**src/rtl/riscv_pkg.sv**
```systemverilog
// Shared RISC-V definitions for the memory stage.
// Holds the load/store opcodes, funct3 access codes, mcause values for memory
// exceptions, the memory-stage FSM state encodings, and small helpers that turn
// an access size (funct3[1:0]) into an alignment mask or a base byte strobe.
package riscv_pkg;

    localparam logic [6:0] OPC_LOAD  = 7'b0000011;
    localparam logic [6:0] OPC_STORE = 7'b0100011;

    // Load funct3 codes
    localparam logic [2:0] F3_LB  = 3'b000;
    localparam logic [2:0] F3_LH  = 3'b001;
    localparam logic [2:0] F3_LW  = 3'b010;
    localparam logic [2:0] F3_LD  = 3'b011;
    localparam logic [2:0] F3_LBU = 3'b100;
    localparam logic [2:0] F3_LHU = 3'b101;
    localparam logic [2:0] F3_LWU = 3'b110;

    // Store funct3 codes
    localparam logic [2:0] F3_SB = 3'b000;
    localparam logic [2:0] F3_SH = 3'b001;
    localparam logic [2:0] F3_SW = 3'b010;
    localparam logic [2:0] F3_SD = 3'b011;

    // mcause values
    localparam logic [63:0] CAUSE_LOAD_MISALIGNED  = 64'd4;
    localparam logic [63:0] CAUSE_LOAD_FAULT       = 64'd5;
    localparam logic [63:0] CAUSE_STORE_MISALIGNED = 64'd6;
    localparam logic [63:0] CAUSE_STORE_FAULT      = 64'd7;

    // Memory-stage FSM states
    localparam logic [0:0] ST_IDLE = 1'b0;
    localparam logic [0:0] ST_WAIT = 1'b1;

    // Address bits that must be zero for an access of the given size.
    function automatic logic [2:0] size_mask(input logic [1:0] sz);
        case (sz)
            2'd0:    size_mask = 3'b000;
            2'd1:    size_mask = 3'b001;
            2'd2:    size_mask = 3'b011;
            default: size_mask = 3'b111;
        endcase
    endfunction

    // Byte strobe for lane 0; shifted by the address lane afterwards.
    function automatic logic [7:0] strb_base(input logic [1:0] sz);
        case (sz)
            2'd0:    strb_base = 8'h01;
            2'd1:    strb_base = 8'h03;
            2'd2:    strb_base = 8'h0F;
            default: strb_base = 8'hFF;
        endcase
    endfunction

endpackage

```
**src/rtl/load_align.sv**
```systemverilog
// Load data alignment and extension (purely combinational).
// Ports:
//   rdata  - 64-bit doubleword returned by data memory
//   addr   - byte lane of the access (effective address bits [2:0])
//   funct3 - load width/signedness code
//   result - loaded value, right-justified and sign/zero-extended to 64 bits
module load_align
    import riscv_pkg::*;
(
    input  logic [63:0] rdata,
    input  logic [2:0]  addr,
    input  logic [2:0]  funct3,
    output logic [63:0] result
);

    logic [63:0] shifted;

    always_comb begin
        // Move the addressed byte lane down to bit 0.
        shifted = rdata >> {addr, 3'b000};
        case (funct3)
            F3_LB:   result = {{56{shifted[7]}},  shifted[7:0]};
            F3_LH:   result = {{48{shifted[15]}}, shifted[15:0]};
            F3_LW:   result = {{32{shifted[31]}}, shifted[31:0]};
            F3_LBU:  result = {56'd0, shifted[7:0]};
            F3_LHU:  result = {48'd0, shifted[15:0]};
            F3_LWU:  result = {32'd0, shifted[31:0]};
            default: result = shifted;  // LD
        endcase
    end

endmodule

```
**src/rtl/mem_stage.sv**
```systemverilog
// RV64 memory stage: issues data-memory loads/stores, stalls upstream while an
// access is outstanding, detects misaligned and faulting accesses, and fills the
// writeback latch.
// Ports:
//   CLK, RESET                   - clock, asynchronous active-low reset
//   MEM_V/IR/NPC/ALU_RESULT/
//   ST_DATA/DRID                 - execute-latch inputs (held by upstream on stall)
//   DM_REQ/WE/ADDR/WDATA/WSTRB   - data-memory request channel
//   DM_ACK/ERR/RDATA             - data-memory response
//   MEM_STALL                    - holds execute and earlier stages
//   WB_*                         - writeback latch (valid, passthrough, load data)
//   WB_EXC/WB_CAUSE              - exception flag and mcause
module mem_stage
    import riscv_pkg::*;
(
    input  logic        CLK,
    input  logic        RESET,
    input  logic        MEM_V,
    input  logic [31:0] MEM_IR,
    input  logic [63:0] MEM_NPC,
    input  logic [63:0] MEM_ALU_RESULT,
    input  logic [63:0] MEM_ST_DATA,
    input  logic [4:0]  MEM_DRID,
    output logic        DM_REQ,
    output logic        DM_WE,
    output logic [63:0] DM_ADDR,
    output logic [63:0] DM_WDATA,
    output logic [7:0]  DM_WSTRB,
    input  logic        DM_ACK,
    input  logic        DM_ERR,
    input  logic [63:0] DM_RDATA,
    output logic        MEM_STALL,
    output logic        WB_V,
    output logic [31:0] WB_IR,
    output logic [63:0] WB_NPC,
    output logic [63:0] WB_ALU_RESULT,
    output logic [63:0] WB_MEM_RESULT,
    output logic [4:0]  WB_DRID,
    output logic        WB_EXC,
    output logic [63:0] WB_CAUSE
);

    logic [0:0]  state_q, state_d;
    logic        wb_v_q, wb_v_d;
    logic [31:0] wb_ir_q, wb_ir_d;
    logic [63:0] wb_npc_q, wb_npc_d;
    logic [63:0] wb_alu_q, wb_alu_d;
    logic [63:0] wb_mem_q, wb_mem_d;
    logic [4:0]  wb_drid_q, wb_drid_d;
    logic        wb_exc_q, wb_exc_d;
    logic [63:0] wb_cause_q, wb_cause_d;

    logic [6:0]  opcode;
    logic [2:0]  funct3;
    logic [2:0]  lane;
    logic        is_load, is_store, misaligned, access, done;
    logic [63:0] load_result;

    // Decode and request generation
    always_comb begin
        opcode     = MEM_IR[6:0];
        funct3     = MEM_IR[14:12];
        lane       = MEM_ALU_RESULT[2:0];
        // funct3 values without a defined access are treated as non-memory.
        is_load    = (opcode == OPC_LOAD) && (funct3 != 3'b111);
        is_store   = (opcode == OPC_STORE) && !funct3[2];
        misaligned = |(lane & size_mask(funct3[1:0]));
        access     = MEM_V && (is_load || is_store) && !misaligned;

        // Request is gated by reset so a pending WAIT drops immediately.
        DM_REQ    = RESET && ((state_q == ST_WAIT) || access);
        DM_WE     = DM_REQ && is_store;
        DM_ADDR   = {MEM_ALU_RESULT[63:3], 3'b000};
        DM_WSTRB  = DM_WE ? (strb_base(funct3[1:0]) << lane) : 8'h00;
        // Replicating the store data over all lanes places it in whichever
        // lanes the strobe selects, since aligned accesses never straddle.
        case (funct3[1:0])
            2'd0:    DM_WDATA = {8{MEM_ST_DATA[7:0]}};
            2'd1:    DM_WDATA = {4{MEM_ST_DATA[15:0]}};
            2'd2:    DM_WDATA = {2{MEM_ST_DATA[31:0]}};
            default: DM_WDATA = MEM_ST_DATA;
        endcase

        MEM_STALL = DM_REQ && !DM_ACK;
        done      = DM_REQ && DM_ACK;
    end

    load_align u_load_align (
        .rdata  (DM_RDATA),
        .addr   (lane),
        .funct3 (funct3),
        .result (load_result)
    );

    // FSM next state
    always_comb begin
        state_d = state_q;
        case (state_q)
            ST_IDLE: if (DM_REQ && !DM_ACK) state_d = ST_WAIT;
            default: if (DM_ACK)            state_d = ST_IDLE;
        endcase
    end

    // Writeback latch next state
    always_comb begin
        wb_v_d     = wb_v_q;
        wb_ir_d    = wb_ir_q;
        wb_npc_d   = wb_npc_q;
        wb_alu_d   = wb_alu_q;
        wb_mem_d   = wb_mem_q;
        wb_drid_d  = wb_drid_q;
        wb_exc_d   = wb_exc_q;
        wb_cause_d = wb_cause_q;

        if (MEM_STALL) begin
            // Bubble: data fields hold, but the exception flag must not
            // outlive a valid entry.
            wb_v_d     = 1'b0;
            wb_exc_d   = 1'b0;
            wb_cause_d = 64'd0;
        end else begin
            wb_v_d     = MEM_V;
            wb_ir_d    = MEM_IR;
            wb_npc_d   = MEM_NPC;
            wb_alu_d   = MEM_ALU_RESULT;
            wb_drid_d  = MEM_DRID;
            wb_exc_d   = 1'b0;
            wb_cause_d = 64'd0;
            wb_mem_d   = 64'd0;
            if (MEM_V && (is_load || is_store) && misaligned) begin
                wb_exc_d   = 1'b1;
                wb_cause_d = is_load ? CAUSE_LOAD_MISALIGNED : CAUSE_STORE_MISALIGNED;
            end else if (done && DM_ERR) begin
                wb_exc_d   = 1'b1;
                wb_cause_d = is_load ? CAUSE_LOAD_FAULT : CAUSE_STORE_FAULT;
            end else if (done && is_load) begin
                wb_mem_d = load_result;
            end
        end
    end

    always_ff @(posedge CLK or negedge RESET) begin
        if (!RESET) begin
            state_q    <= ST_IDLE;
            wb_v_q     <= 1'b0;
            wb_ir_q    <= 32'd0;
            wb_npc_q   <= 64'd0;
            wb_alu_q   <= 64'd0;
            wb_mem_q   <= 64'd0;
            wb_drid_q  <= 5'd0;
            wb_exc_q   <= 1'b0;
            wb_cause_q <= 64'd0;
        end else begin
            state_q    <= state_d;
            wb_v_q     <= wb_v_d;
            wb_ir_q    <= wb_ir_d;
            wb_npc_q   <= wb_npc_d;
            wb_alu_q   <= wb_alu_d;
            wb_mem_q   <= wb_mem_d;
            wb_drid_q  <= wb_drid_d;
            wb_exc_q   <= wb_exc_d;
            wb_cause_q <= wb_cause_d;
        end
    end

    always_comb begin
        WB_V          = wb_v_q;
        WB_IR         = wb_ir_q;
        WB_NPC        = wb_npc_q;
        WB_ALU_RESULT = wb_alu_q;
        WB_MEM_RESULT = wb_mem_q;
        WB_DRID       = wb_drid_q;
        WB_EXC        = wb_exc_q;
        WB_CAUSE      = wb_cause_q;
    end

endmodule

```
**config.mk**
```make
export PLATFORM = ihp-sg13g2
export DESIGN_NAME = mem_stage
export DESIGN_NICKNAME = d
export VERILOG_FILES = /design/src/rtl/riscv_pkg.sv /design/src/rtl/load_align.sv /design/src/rtl/mem_stage.sv
export SDC_FILE = /design/constraint.sdc
export NUM_CORES = 1
export LEC_CHECK = 0
export ABC_AREA = 1
export BUFFER_PORTS_ARGS = -buffer_cell sg13g2_buf_2
export CELL_PAD_IN_SITES_DETAIL_PLACEMENT = 0
export CELL_PAD_IN_SITES_GLOBAL_PLACEMENT = 1
export CORE_MARGIN = 35
export CORE_UTILIZATION = 39
export CTS_CLUSTER_SIZE = 5
export DETAILED_ROUTE_END_ITERATION = 10
export PLACE_DENSITY = 0.95
export SYNTH_ARGS = -nofsm -noshare
export SYNTH_HDL_FRONTEND = slang
export SYNTH_SLANG_ARGS = --single-unit
```
**constraint.sdc**
```tcl
create_clock -name CLK -period 3 [get_ports CLK]
set_input_delay 0.45 -clock CLK [delete_from_list [all_inputs] [get_ports CLK]]
set_output_delay 0.45 -clock CLK [all_outputs]
set_load 0.01 [all_outputs]
```
==> report_table.html, run 1 <==
<table>
<tr><th>Metric</th><th>Value</th></tr>
<tr><th colspan="2">Place</th></tr>
<tr><td>Buffers added on ports</td><td>667</td></tr>
<tr><td>Dpl cells</td><td>2101</td></tr>
<tr><td>Hpwl dp</td><td>between 80 and 90 mm</td></tr>
<tr><td>Routability-driven placement congestion ratio</td><td>0.698</td></tr>
<tr><th colspan="2">Clock network</th></tr>
<tr><td>CTS H-tree lvls</td><td>3</td></tr>
<tr><td>Number of setup buffers added after CTS</td><td>0</td></tr>
<tr><td>Root buffer cell</td><td>sg13g2_buf_8</td></tr>
<tr><td>Number of buffers on the longest clock path</td><td>3</td></tr>
<tr><td>Inserted Clock Buffers</td><td>56</td></tr>
<tr><td>TritonCTS Sinks</td><td>234</td></tr>
<tr><td>Post-cts repair resize count</td><td>0</td></tr>
<tr><td>Post-CTS Hold Buffers</td><td>0</td></tr>
<tr><td>TritonCTS clock tree</td><td>built</td></tr>
<tr><td>Clock latency on the worst-skew pair</td><td>0.32 ns</td></tr>
<tr><td>Clock slew at reported path FFs</td><td>0.03 ns</td></tr>
<tr><th colspan="2">Timing</th></tr>
<tr><td>Portion of the clock cycle consumed by the worst path in the final layout</td><td>76.9%</td></tr>
<tr><td>Post-Route Setup TNS</td><td>0 ns</td></tr>
<tr><td>WHS</td><td>0.286 ns</td></tr>
<tr><td>Number of hold-slack violations in the final timing report</td><td>0</td></tr>
<tr><td>Unrepaired setup endpoints after global routing</td><td>no</td></tr>
<tr><td>Number of pins with negative max-slew slack in the final report</td><td>0</td></tr>
<tr><td>Worst-Margin Slew</td><td>0.448 ns</td></tr>
<tr><td>Fmax</td><td>between 400 and 500 MHz</td></tr>
<tr><td>Maximum clock skew at final layout</td><td>0.0115 ns</td></tr>
<tr><td>Minimum clock period after layout</td><td>2.31 ns</td></tr>
<tr><td>Pins over their fanout limit</td><td>0</td></tr>
<tr><td>Worst slew margin relative to its limit</td><td>82.1%</td></tr>
<tr><td>Setup Viol. Count Final</td><td>0</td></tr>
<tr><th colspan="2">Setup path</th></tr>
<tr><td>Crit Reg-Reg Endpoint</td><td>WB_ALU_RESULT[16]</td></tr>
<tr><td>Critical path startpoint</td><td>MEM_IR[13]</td></tr>
<tr><td>FF-to-FF setup slack</td><td>1.41 ns</td></tr>
<tr><td>Crit path max-delay family</td><td>simple AND/OR/NAND/NOR gates</td></tr>
<tr><td>Library cell contributing the largest single delay on the critical path</td><td>sg13g2_nor2_1</td></tr>
<tr><td>Startpoint type of the worst setup path</td><td>primary input</td></tr>
<tr><td>CP Data Arrival Time</td><td>1.86 ns</td></tr>
<tr><td>Crit path to</td><td>DM_WSTRB[4]</td></tr>
<tr><td>Largest stage delay, worst path</td><td>0.21 ns</td></tr>
<tr><td>Crit-path max FO</td><td>8</td></tr>
<tr><td>Critical path, cell by cell</td><td>buf_2 -&gt; buf_1 -&gt; nor2_2 -&gt; a21oi_2 -&gt; a21oi_1 -&gt; nand3_1 -&gt; nand2_2 -&gt; nand2_2 -&gt; nor2_1 -&gt; inv_1 -&gt; a221oi_1 -&gt; buf_2</td></tr>
<tr><td>Critical path buffers and inverters</td><td>4</td></tr>
<tr><td>Nature of the critical path endpoint</td><td>output port</td></tr>
<tr><td>Worst endpoint required time</td><td>2.55 ns</td></tr>
<tr><td>Length in cells of the worst reg-to-reg path</td><td>8</td></tr>
<tr><td>Worst setup path category</td><td>primary input to output port</td></tr>
<tr><td>Cell count along the critical path</td><td>12</td></tr>
<tr><td>Critical register-to-register path startpoint</td><td>state_q</td></tr>
<tr><th colspan="2">Route</th></tr>
<tr><td>Number of iterations in the first detailed-routing pass</td><td>5</td></tr>
<tr><td>Number of remaining DRC errors</td><td>0</td></tr>
<tr><td>Drt first-iter violations</td><td>906</td></tr>
<tr><td>Average vias per placed instance</td><td>between 6 and 7</td></tr>
<tr><td>WL per Instance</td><td>45.4 µm</td></tr>
<tr><td>Detailed-route wire length</td><td>98.0 mm</td></tr>
<tr><td>Via count</td><td>13100</td></tr>
<tr><td>Number of nets still failing antenna checks after routing</td><td>0</td></tr>
<tr><th colspan="2">Floorplan</th></tr>
<tr><td>Area of the core</td><td>59700 µm²</td></tr>
<tr><td>Area enclosed by the die boundary</td><td>approximately 100000 µm²</td></tr>
<tr><td>Die boundary width</td><td>317 µm</td></tr>
<tr><td>Die H</td><td>about 320 µm</td></tr>
<tr><td>Number of ports placed on the die boundary</td><td>732</td></tr>
<tr><td>Number of well taps</td><td>0</td></tr>
<tr><td>Effective utilization at floorplan</td><td>approximately two fifths</td></tr>
<tr><td>Row cnt</td><td>64</td></tr>
<tr><th colspan="2">Pwr</th></tr>
<tr><td>Standby leakage power</td><td>2010 nW</td></tr>
<tr><td>Power Total</td><td>0.00886 W</td></tr>
<tr><td>Power per cell area</td><td>roughly 280 nW/µm²</td></tr>
<tr><td>Worst IR drop on VDD</td><td>7.92 mV</td></tr>
<tr><th colspan="2">Status</th></tr>
<tr><td>Outcome</td><td>complete, no violations</td></tr>
<tr><th colspan="2">GRT</th></tr>
<tr><td>Initial antenna violation count</td><td>0</td></tr>
<tr><td>Wire length of the first global-routing pass</td><td>between 100 and 150 mm</td></tr>
<tr><td>Maximum number of pins on one net before global-route repair</td><td>9</td></tr>
<tr><td>Via count of the first global-routing pass</td><td>about 13000</td></tr>
<tr><td>GR Util All Layers</td><td>12.2%</td></tr>
<tr><td>Total overflow reported by the global router</td><td>0</td></tr>
<tr><th colspan="2">Synthesis</th></tr>
<tr><td>Most numerous cell in the Yosys netlist</td><td>sg13g2_nand2_1</td></tr>
<tr><td>Average cell area after synthesis</td><td>16.8 µm²</td></tr>
<tr><td>Area of the mapped netlist</td><td>23800 µm²</td></tr>
<tr><td>Post-synth top area share</td><td>48.2%</td></tr>
<tr><td>Top cell type by total area after synthesis</td><td>sg13g2_dfrbpq_1</td></tr>
<tr><td>Number of unique standard cell types used by synthesis</td><td>30</td></tr>
<tr><td>Dominant synthesized flop cell</td><td>sg13g2_dfrbpq_1</td></tr>
<tr><td>Register bit count reported by yosys</td><td>234</td></tr>
<tr><td>Cell types occupying the most area after synthesis</td><td>sg13g2_dfrbpq_1 48%, sg13g2_mux2_1 13%, sg13g2_nand2_1 9.7%</td></tr>
<tr><td>Post-synthesis cell count</td><td>1417</td></tr>
<tr><td>Count of warnings emitted by yosys</td><td>1</td></tr>
<tr><td>Most frequent cells after synthesis</td><td>317 x sg13g2_nand2_1, 234 x sg13g2_dfrbpq_1, 177 x sg13g2_mux2_1</td></tr>
<tr><td>Sequential-to-total area share from yosys stat</td><td>48.2%</td></tr>
<tr><th colspan="2">Final layout</th></tr>
<tr><td>Fraction of layout instances using a drive strength above 1</td><td>35.4%</td></tr>
<tr><td>Core utilization of the finished layout</td><td>52.6%</td></tr>
<tr><td>Diode insertion count for antenna repair</td><td>0</td></tr>
<tr><td>Non-filler cells in the finished layout</td><td>2159</td></tr>
<tr><td>Net count, final</td><td>2457</td></tr>
<tr><td>Area growth from synthesis to layout</td><td>32.0%</td></tr>
<tr><th colspan="2">Min path</th></tr>
<tr><td>Hold WC Path Type</td><td>primary input to flip-flop</td></tr>
<tr><td>Number of stages on the worst hold path</td><td>2</td></tr>
<tr><th colspan="2">Run</th></tr>
<tr><td>Reported max-cap violation count</td><td>0</td></tr>
</table>
==> state kept, by name, indices dropped and copies added (netlist names) <==
register,count
WB_CAUSE,3
WB_ALU_RESULT,64
state_q,1
WB_DRID,5
WB_MEM_RESULT,64
WB_V,1
WB_NPC,64
WB_IR,32
==> power by group <==
| group | switching, W | internal [W] | total (W) |
|---|---|---|---|
| combinational | 0.000514 | 0.000369 | 0.000883 |
| clock | 0.00113 | 0.00253 | 0.00366 |
| sequential | 0.0000466 | 0.00427 | 0.00432 |
| total | 0.00169 | 0.00717 | 0.00886 |
==> worst min path at each step <==
stage	endpoint	start
2_1_floorplan	state_q	state_q
3_3_place_gp	WB_IR[3]	WB_IR[3]
3_5_place_dp	WB_IR[4]	WB_IR[4]
4_1_cts	state_q	DM_ACK
5_1_grt	state_q	DM_ACK
6_report	state_q	DM_ACK
==> layout by cell type, fill, tap and decap left out, types with 47 or more instances in the layout <==
master and n:
sg13g2_nand4_1 65, sg13g2_o21ai_1 100, sg13g2_tielo 64, sg13g2_dfrbpq_1 234
sg13g2_buf_16 48, sg13g2_nand2_1 317, sg13g2_buf_1 174, sg13g2_inv_1 57
sg13g2_nand3_1 47, sg13g2_mux2_1 177, sg13g2_buf_2 681
==> stage by stage <==
| step | area, µm² | setup WS [ns] |
|---|---|---|
| after global placement | 29000 | 0.630 |
| after floorplan | 24300 | 1.19 |
| after global routing | 31400 | 0.565 |
| after detailed placement | 29000 | 0.528 |
| after CTS | 31400 | 0.716 |
| final | 31400 | 0.693 |
==> layer usage <==
metal	track usage, %	wire, µm	part of all wire [%]	vias to the layer above
Metal1	-	-	-	6239
Metal2	28.5	48100	49	6410
Metal3	20.6	46200	47	476
Metal4	0.427	3610	3.7	4
Metal5	0.0235	73	0.075	-
==> area by class of cell <==
class                      instances  area (µm²)
timing repair buffer             856        7460
tie                               64         464
clock buffer                      57        2390
multi-input combinational        882        9240
inverter                          65         377
fill                            3294       28300
clock inverter                     1        5.44
sequential                       234       11500
==> kinds of logic (layout without fill, tap and decap cells) <==
kind of cell | after synthesis | in the layout | share of synthesized area, %
AO/OA/AOI/OAI | 182 | 182 | 7.36
buffers and inverters | 300 | 979 | 13.0
flip-flops | 234 | 234 | 48.2
multiplexers | 177 | 177 | 13.5
other | 1 | 64 | 0.0305
AND/OR/NAND/NOR | 523 | 523 | 18.0
(Power assumes the default switching activity.)
==> run 2, diff against run 1 <==
--- a/config.mk
+++ b/config.mk
@@ -10,10 +10,10 @@
 export CELL_PAD_IN_SITES_DETAIL_PLACEMENT = 0
 export CELL_PAD_IN_SITES_GLOBAL_PLACEMENT = 1
 export CORE_MARGIN = 35
-export CORE_UTILIZATION = 39
+export CORE_UTILIZATION = 36
 export CTS_CLUSTER_SIZE = 5
 export DETAILED_ROUTE_END_ITERATION = 10
-export PLACE_DENSITY = 0.95
+export PLACE_DENSITY = 0.91
 export SYNTH_ARGS = -nofsm -noshare
 export SYNTH_HDL_FRONTEND = slang
 export SYNTH_SLANG_ARGS = --single-unit
==> constraint.sdc (replaced) <==
create_clock -name CLK -period 2.25 [get_ports CLK]
set_input_delay 0.3375 -clock CLK [delete_from_list [all_inputs] [get_ports CLK]]
set_output_delay 0.3375 -clock CLK [all_outputs]
set_load 0.01 [all_outputs]
==> run 2 against run 1 <==
Compared with the run above: design area grew 1.4%; wire length grew 0.97%; highest routed layer unchanged; via count grew 0.45%.
==> report_table.html, run 2 (synthesis results as in run 1) <==
<table>
<tr><th>Metric</th><th>Value</th></tr>
<tr><th colspan="2">Route</th></tr>
<tr><td>Number of iterations in the first detailed-routing pass</td><td>5</td></tr>
<tr><td>Detailed-route wire length</td><td>98.9 mm</td></tr>
<tr><td>Via count</td><td>about 13000</td></tr>
<tr><td>Average vias per placed instance</td><td>about 6.0</td></tr>
<tr><td>Number of remaining DRC errors</td><td>0</td></tr>
<tr><td>Drt first-iter violations</td><td>around 980</td></tr>
<tr><td>Number of nets still failing antenna checks after routing</td><td>0</td></tr>
<tr><td>WL per Instance</td><td>45.4 µm</td></tr>
<tr><th colspan="2">Pwr</th></tr>
<tr><td>Power Total</td><td>0.0118 W</td></tr>
<tr><td>Standby leakage power</td><td>2320 nW</td></tr>
<tr><td>Worst IR drop on VDD</td><td>approximately 5.6 mV</td></tr>
<tr><td>Power per cell area</td><td>370 nW/µm²</td></tr>
<tr><th colspan="2">Timing</th></tr>
<tr><td>Setup Viol. Count Final</td><td>0</td></tr>
<tr><td>Worst slew margin relative to its limit</td><td>87.7%</td></tr>
<tr><td>Post-Route Setup TNS</td><td>0 ns</td></tr>
<tr><td>Pins over their fanout limit</td><td>0</td></tr>
<tr><td>Portion of the clock cycle consumed by the worst path in the final layout</td><td>89.0%</td></tr>
<tr><td>Minimum clock period after layout</td><td>2.00 ns</td></tr>
<tr><td>Number of hold-slack violations in the final timing report</td><td>0</td></tr>
<tr><td>Number of pins with negative max-slew slack in the final report</td><td>0</td></tr>
<tr><td>Unrepaired setup endpoints after global routing</td><td>no</td></tr>
<tr><td>WHS</td><td>0.163 ns</td></tr>
<tr><td>Worst-Margin Slew</td><td>0.309 ns</td></tr>
<tr><td>Maximum clock skew at final layout</td><td>roughly 0.010 ns</td></tr>
<tr><td>Fmax</td><td>500 MHz</td></tr>
<tr><th colspan="2">Setup path</th></tr>
<tr><td>Crit Reg-Reg Endpoint</td><td>WB_NPC[4]</td></tr>
<tr><td>Startpoint type of the worst setup path</td><td>primary input</td></tr>
<tr><td>Length in cells of the worst reg-to-reg path</td><td>9</td></tr>
<tr><td>Critical register-to-register path startpoint</td><td>state_q</td></tr>
<tr><td>Crit-path max FO</td><td>8</td></tr>
<tr><td>Nature of the critical path endpoint</td><td>output port</td></tr>
<tr><td>Worst endpoint required time</td><td>about 1.9 ns</td></tr>
<tr><td>FF-to-FF setup slack</td><td>0.93 ns</td></tr>
<tr><td>CP Data Arrival Time</td><td>approximately 1.7 ns</td></tr>
<tr><td>Worst setup path category</td><td>primary input to output port</td></tr>
<tr><th colspan="2">Clock network</th></tr>
<tr><td>CTS H-tree lvls</td><td>3</td></tr>
<tr><td>Clock slew at reported path FFs</td><td>~0.020 ns</td></tr>
<tr><td>Number of setup buffers added after CTS</td><td>0</td></tr>
<tr><td>Root buffer cell</td><td>sg13g2_buf_8</td></tr>
<tr><td>Post-CTS Hold Buffers</td><td>0</td></tr>
<tr><td>TritonCTS clock tree</td><td>built</td></tr>
<tr><td>TritonCTS Sinks</td><td>~230</td></tr>
<tr><td>Number of buffers on the longest clock path</td><td>3</td></tr>
<tr><td>Post-cts repair resize count</td><td>0</td></tr>
<tr><td>Inserted Clock Buffers</td><td>56</td></tr>
<tr><td>Clock latency on the worst-skew pair</td><td>0.33 ns</td></tr>
<tr><th colspan="2">Floorplan</th></tr>
<tr><td>Row cnt</td><td>67</td></tr>
<tr><td>Die H</td><td>around 330 µm</td></tr>
<tr><td>Number of ports placed on the die boundary</td><td>732</td></tr>
<tr><td>Area enclosed by the die boundary</td><td>107000 µm²</td></tr>
<tr><td>Effective utilization at floorplan</td><td>between 30% and 40%</td></tr>
<tr><td>Die boundary width</td><td>327 µm</td></tr>
<tr><td>Area of the core</td><td>65000 µm²</td></tr>
<tr><td>Number of well taps</td><td>0</td></tr>
<tr><th colspan="2">Run</th></tr>
<tr><td>Reported max-cap violation count</td><td>0</td></tr>
<tr><th colspan="2">Final layout</th></tr>
<tr><td>Fraction of layout instances using a drive strength above 1</td><td>36.3%</td></tr>
<tr><td>Core utilization of the finished layout</td><td>49.0%</td></tr>
<tr><td>Sequential Area</td><td>approximately 11000 µm²</td></tr>
<tr><td>Area of combinational cells with multiple inputs</td><td>9240 µm²</td></tr>
<tr><td>Non-filler cells in the finished layout</td><td>approximately 2200</td></tr>
<tr><td>Net count, final</td><td>about 2500</td></tr>
<tr><td>Filler Cell Count</td><td>roughly 3700</td></tr>
<tr><td>Most common library cell in the layout ignoring fill and taps</td><td>sg13g2_buf_2</td></tr>
<tr><td>Area growth from synthesis to layout</td><td>33.8%</td></tr>
<tr><td>Most used cells in the layout excluding fill and tap cells</td><td>689 x sg13g2_buf_2, 317 x sg13g2_nand2_1, 234 x sg13g2_dfrbpq_1, 177 x sg13g2_mux2_1, 167 x sg13g2_buf_1</td></tr>
<tr><th colspan="2">Place</th></tr>
<tr><td>Buffers added on ports</td><td>667</td></tr>
<tr><td>Routability-driven placement congestion ratio</td><td>between 0.6 and 0.7</td></tr>
<tr><td>Dpl cells</td><td>2121</td></tr>
<tr><td>Hpwl dp</td><td>85.0 mm</td></tr>
<tr><th colspan="2">GRT</th></tr>
<tr><td>Total overflow reported by the global router</td><td>0</td></tr>
<tr><td>Maximum number of pins on one net before global-route repair</td><td>9</td></tr>
<tr><td>GR Util All Layers</td><td>between 10 and 15%</td></tr>
<tr><td>Via count of the first global-routing pass</td><td>approximately 14000</td></tr>
<tr><td>Wire length of the first global-routing pass</td><td>131 mm</td></tr>
<tr><td>Initial antenna violation count</td><td>0</td></tr>
<tr><th colspan="2">Min path</th></tr>
<tr><td>Endpoint, Worst Hold</td><td>state_q</td></tr>
<tr><td>Hold WC Path Type</td><td>primary input to flip-flop</td></tr>
<tr><td>Number of stages on the worst hold path</td><td>2</td></tr>
<tr><td>Hold Path Origin</td><td>DM_ACK</td></tr>
<tr><th colspan="2">Status</th></tr>
<tr><td>Outcome</td><td>complete, no violations</td></tr>
</table>
[run 2: cell count changes in the layout (fill, tap and decap cells not counted)]
cell,change
sg13g2_antennanp,+1
sg13g2_buf_8,+16
sg13g2_buf_1,-7
sg13g2_buf_2,+8
sg13g2_buf_4,+3
[run 2: per-layer routing]
layer	wire, µm	global-route usage (%)
Metal5	148	0.0795
Metal2	48100	26.4
Metal3	47800	19.8
Metal4	2880	0.270
[run 2: stage by stage]
step	setup slack, ns	cell area (µm²)
CTS	0.274	31800
floorplan	0.664	24300
global placement	0.327	29400
detailed placement	0.128	29400
global route	0.141	31800
finish	0.248	31800
[run 2: final cells by class]
type                       instances  share of cell area (%)
antenna                            1                  0.0171
sequential                       234                    36.0
tie                               64                    1.46
timing repair buffer             876                    24.8
clock inverter                     1                  0.0171
inverter                          65                    1.18
clock buffer                      57                    7.50
multi-input combinational        882                    29.0
[run 2: worst max path at each step]
stage                from      endpoint  slack (ns)  depth (start not counted)
6_report       MEM_IR[13]   DM_WSTRB[4]        0.25                         12
5_1_grt        MEM_IR[13]   DM_WSTRB[7]        0.14                         12
4_1_cts        MEM_IR[13]   DM_WSTRB[4]        0.27                         12
3_5_place_dp   MEM_IR[13]    WB_NPC[31]        0.13                         14
3_3_place_gp   MEM_IR[13]  DM_WDATA[44]        0.33                          8
2_1_floorplan   MEM_IR[2]   DM_WSTRB[7]        0.66                         11
[run 2: power breakdown]
group / switching (W) / total [W] / internal [W]
Combinational: 0.000692 / 0.00119 / 0.000497
Sequential: 0.0000596 / 0.00576 / 0.00570
Clock: 0.00148 / 0.00485 / 0.00337
[run 2: critical path, stage by stage]
cell             delay [ns]
sg13g2_buf_2           0.07
sg13g2_buf_1           0.16
sg13g2_nand3_1         0.09
sg13g2_nand3_1         0.19
sg13g2_nand2_2         0.07
sg13g2_nand3_1         0.10
sg13g2_nand2_2         0.06
sg13g2_nand2_2         0.09
sg13g2_nor2_1          0.17
sg13g2_inv_1           0.08
sg13g2_a221oi_1        0.11
sg13g2_buf_2           0.13
==> run 3, diff against run 2 <==
--- a/config.mk
+++ b/config.mk
@@ -10,10 +10,10 @@
 export CELL_PAD_IN_SITES_DETAIL_PLACEMENT = 0
 export CELL_PAD_IN_SITES_GLOBAL_PLACEMENT = 1
 export CORE_MARGIN = 35
-export CORE_UTILIZATION = 36
+export CORE_UTILIZATION = 30
 export CTS_CLUSTER_SIZE = 5
 export DETAILED_ROUTE_END_ITERATION = 10
-export PLACE_DENSITY = 0.91
+export PLACE_DENSITY = 0.79
 export SYNTH_ARGS = -nofsm -noshare
 export SYNTH_HDL_FRONTEND = slang
 export SYNTH_SLANG_ARGS = --single-unit
==> run 3 against run 2 <==
Compared with the run above: clock-buffer cell count unchanged; final cell count decreased by 0.32%; via count decreased by 5.1%; critical endpoint is now DM_WDATA[41]; highest routed layer unchanged.
==> report_table.html, run 3 (synthesis results as in run 1) <==
<table>
<tr><th>Metric</th><th>Value</th></tr>
<tr><th colspan="2">Clock network</th></tr>
<tr><td>CTS H-tree lvls</td><td>3</td></tr>
<tr><td>Post-CTS Hold Buffers</td><td>0</td></tr>
<tr><td>Post-cts repair resize count</td><td>0</td></tr>
<tr><td>Root buffer cell</td><td>sg13g2_buf_16</td></tr>
<tr><td>TritonCTS Sinks</td><td>between 200 and 250</td></tr>
<tr><td>Inserted Clock Buffers</td><td>56</td></tr>
<tr><td>TritonCTS clock tree</td><td>built</td></tr>
<tr><td>Clock slew at reported path FFs</td><td>around 0.02 ns</td></tr>
<tr><td>Number of buffers on the longest clock path</td><td>3</td></tr>
<tr><td>Number of setup buffers added after CTS</td><td>0</td></tr>
<tr><td>Clock latency on the worst-skew pair</td><td>between 0.2 and 0.3 ns</td></tr>
<tr><th colspan="2">Timing</th></tr>
<tr><td>Worst slew margin relative to its limit</td><td>81.6%</td></tr>
<tr><td>Worst-Margin Slew</td><td>~0.46 ns</td></tr>
<tr><td>Portion of the clock cycle consumed by the worst path in the final layout</td><td>88.9%</td></tr>
<tr><td>Fmax</td><td>500 MHz</td></tr>
<tr><td>Unrepaired setup endpoints after global routing</td><td>no</td></tr>
<tr><td>Number of hold-slack violations in the final timing report</td><td>0</td></tr>
<tr><td>Pins over their fanout limit</td><td>0</td></tr>
<tr><td>Post-Route Setup TNS</td><td>0 ns</td></tr>
<tr><td>Setup Viol. Count Final</td><td>0</td></tr>
<tr><td>Setup ws final</td><td>0.250 ns</td></tr>
<tr><td>Number of pins with negative max-slew slack in the final report</td><td>0</td></tr>
<tr><td>Maximum clock skew at final layout</td><td>around 0.0063 ns</td></tr>
<tr><td>Minimum clock period after layout</td><td>between 2 and 2.5 ns</td></tr>
<tr><th colspan="2">Setup path</th></tr>
<tr><td>Critical path startpoint</td><td>MEM_IR[13]</td></tr>
<tr><td>Crit-path max FO</td><td>8</td></tr>
<tr><td>Worst endpoint required time</td><td>1.91 ns</td></tr>
<tr><td>Nature of the critical path endpoint</td><td>output port</td></tr>
<tr><td>Critical path buffers and inverters</td><td>6</td></tr>
<tr><td>Library cell contributing the largest single delay on the critical path</td><td>sg13g2_buf_1</td></tr>
<tr><td>CP Data Arrival Time</td><td>around 1.7 ns</td></tr>
<tr><td>Worst path most repeated cell</td><td>sg13g2_buf_1</td></tr>
<tr><td>Worst setup path category</td><td>primary input to output port</td></tr>
<tr><td>Critical register-to-register path startpoint</td><td>state_q</td></tr>
<tr><td>Largest stage delay, worst path</td><td>0.22 ns</td></tr>
<tr><td>Crit path max-delay family</td><td>buffers and inverters</td></tr>
<tr><td>Startpoint type of the worst setup path</td><td>primary input</td></tr>
<tr><td>Critical path, cell by cell</td><td>buf_2 -&gt; inv_1 -&gt; buf_1 -&gt; buf_1 -&gt; buf_1 -&gt; nand2_1 -&gt; o21ai_1 -&gt; mux2_1 -&gt; buf_2</td></tr>
<tr><th colspan="2">Route</th></tr>
<tr><td>Detailed-route wire length</td><td>99.0 mm</td></tr>
<tr><td>Number of remaining DRC errors</td><td>0</td></tr>
<tr><td>Via count</td><td>12500</td></tr>
<tr><td>Average vias per placed instance</td><td>around 5.8</td></tr>
<tr><td>Drt first-iter violations</td><td>671</td></tr>
<tr><td>Number of iterations in the first detailed-routing pass</td><td>5</td></tr>
<tr><td>WL per Instance</td><td>45.6 µm</td></tr>
<tr><td>Number of nets still failing antenna checks after routing</td><td>0</td></tr>
<tr><th colspan="2">Min path</th></tr>
<tr><td>Hold Path Origin</td><td>DM_ACK</td></tr>
<tr><td>Hold WC Path Type</td><td>primary input to flip-flop</td></tr>
<tr><th colspan="2">Final layout</th></tr>
<tr><td>Diode insertion count for antenna repair</td><td>0</td></tr>
<tr><td>Filler Cell Count</td><td>4768</td></tr>
<tr><td>Most used cells in the layout excluding fill and tap cells</td><td>688 x sg13g2_buf_2, 317 x sg13g2_nand2_1, 234 x sg13g2_dfrbpq_1, 177 x sg13g2_mux2_1, 174 x sg13g2_buf_1</td></tr>
<tr><td>Most common library cell in the layout ignoring fill and taps</td><td>sg13g2_buf_2</td></tr>
<tr><td>Net count, final</td><td>2471</td></tr>
<tr><td>Fraction of layout instances using a drive strength above 1</td><td>35.8%</td></tr>
<tr><td>Area growth from synthesis to layout</td><td>33.6%</td></tr>
<tr><th colspan="2">Status</th></tr>
<tr><td>Outcome</td><td>complete, no violations</td></tr>
<tr><th colspan="2">Floorplan</th></tr>
<tr><td>Die boundary width</td><td>352 µm</td></tr>
<tr><td>Number of well taps</td><td>0</td></tr>
<tr><td>Area of the core</td><td>between 70000 and 80000 µm²</td></tr>
<tr><td>Effective utilization at floorplan</td><td>30.7%</td></tr>
<tr><td>Number of ports placed on the die boundary</td><td>about 730</td></tr>
<tr><td>Area enclosed by the die boundary</td><td>124000 µm²</td></tr>
<tr><td>Die H</td><td>352 µm</td></tr>
<tr><td>Row cnt</td><td>73</td></tr>
<tr><th colspan="2">GRT</th></tr>
<tr><td>GR Util All Layers</td><td>under 10%</td></tr>
<tr><td>Initial antenna violation count</td><td>0</td></tr>
<tr><td>Maximum number of pins on one net before global-route repair</td><td>9</td></tr>
<tr><td>Total overflow reported by the global router</td><td>0</td></tr>
<tr><td>Via count of the first global-routing pass</td><td>13600</td></tr>
<tr><td>Wire length of the first global-routing pass</td><td>129 mm</td></tr>
<tr><th colspan="2">Pwr</th></tr>
<tr><td>Power per cell area</td><td>382 nW/µm²</td></tr>
<tr><td>Worst IR drop on VDD</td><td>10.3 mV</td></tr>
<tr><td>Standby leakage power</td><td>slightly above 3000 nW</td></tr>
<tr><th colspan="2">Place</th></tr>
<tr><td>Place WS</td><td>0.0641 ns</td></tr>
<tr><td>Hpwl dp</td><td>~86 mm</td></tr>
<tr><td>Buffers added on ports</td><td>around 670</td></tr>
<tr><td>Routability-driven placement congestion ratio</td><td>slightly above 0.7</td></tr>
<tr><th colspan="2">Run</th></tr>
<tr><td>Reported max-cap violation count</td><td>0</td></tr>
</table>
-- run 3: cell count changes in the layout (fill, tap and decap cells not counted) --
cell,previous run,this run
sg13g2_buf_8,26,5
sg13g2_buf_16,48,57
sg13g2_buf_1,167,174
sg13g2_antennanp,1,0
sg13g2_buf_2,689,688
-- run 3: layer usage --
metal	wire [µm]	part of all wire, %	vias to the layer above	GRT usage [%]
Metal1	-	-	6287	-
Metal2	35400	36	6002	16.8
Metal3	62200	63	230	22.1
Metal4	1390	1.4	2	0.140
Metal5	3	0.0030	-	0
-- run 3: report_power, final --
| group | internal, W | switching (W) |
|---|---|---|
| sequential | 0.00570 | 0.0000548 |
| clock | 0.00367 | 0.00152 |
| combinational | 0.000497 | 0.000700 |
-- run 3: worst paths after layout --
kind | to | slack (ns) | cells past startpoint
max in group asynchronous | WB_NPC[30] | 0.94 | 5
worst min-delay path | state_q | 0.24 | 2
worst max-delay path | DM_WDATA[41] | 0.25 | 9
worst min register to register | WB_MEM_RESULT[5] | 0.29 | 2
min in group asynchronous | WB_NPC[38] | 0.61 | 2
worst max register to register | WB_NPC[2] | 0.90 | 9
-- run 3: cell type report --
| cell class | instances | area [µm²] | area share (%) |
|---|---|---|---|
| Clock buffer | 57 | 2590 | 8.13 |
| Clock inverter | 1 | 5.44 | 0.0171 |
| Sequential cell | 234 | 11500 | 36.1 |
| Tie cell | 64 | 464 | 1.46 |
| Timing Repair Buffer | 870 | 7670 | 24.1 |
| Inverter | 65 | 377 | 1.19 |
| Multi-Input combinational cell | 882 | 9240 | 29.0 |
-- run 3: through the flow --
step / hold WS (ns) / instances / total power [W] / utilization, % / area, µm²
final: 0.240 / 2173 / 0.0121 / 41.0 / 31800
after CTS: 0.185 / 2173 / 0.0122 / 41.0 / 31800
after global placement: 0.278 / 2114 / 0.00694 / 37.6 / 29200
after global routing: 0.189 / 2173 / 0.0125 / 41.0 / 31800
after detailed placement: 0.285 / 2115 / 0.00695 / 37.6 / 29200
after floorplan: 0.284 / 1480 / 0.00630 / - / 24300
-- run 3: worst register-to-register path: cells and delay by family (launching register included) --
family	cells	stage delay, ns
buf+inv	5	0.58
simple gates	3	0.26
mux	1	0.22
flops	1	0.17
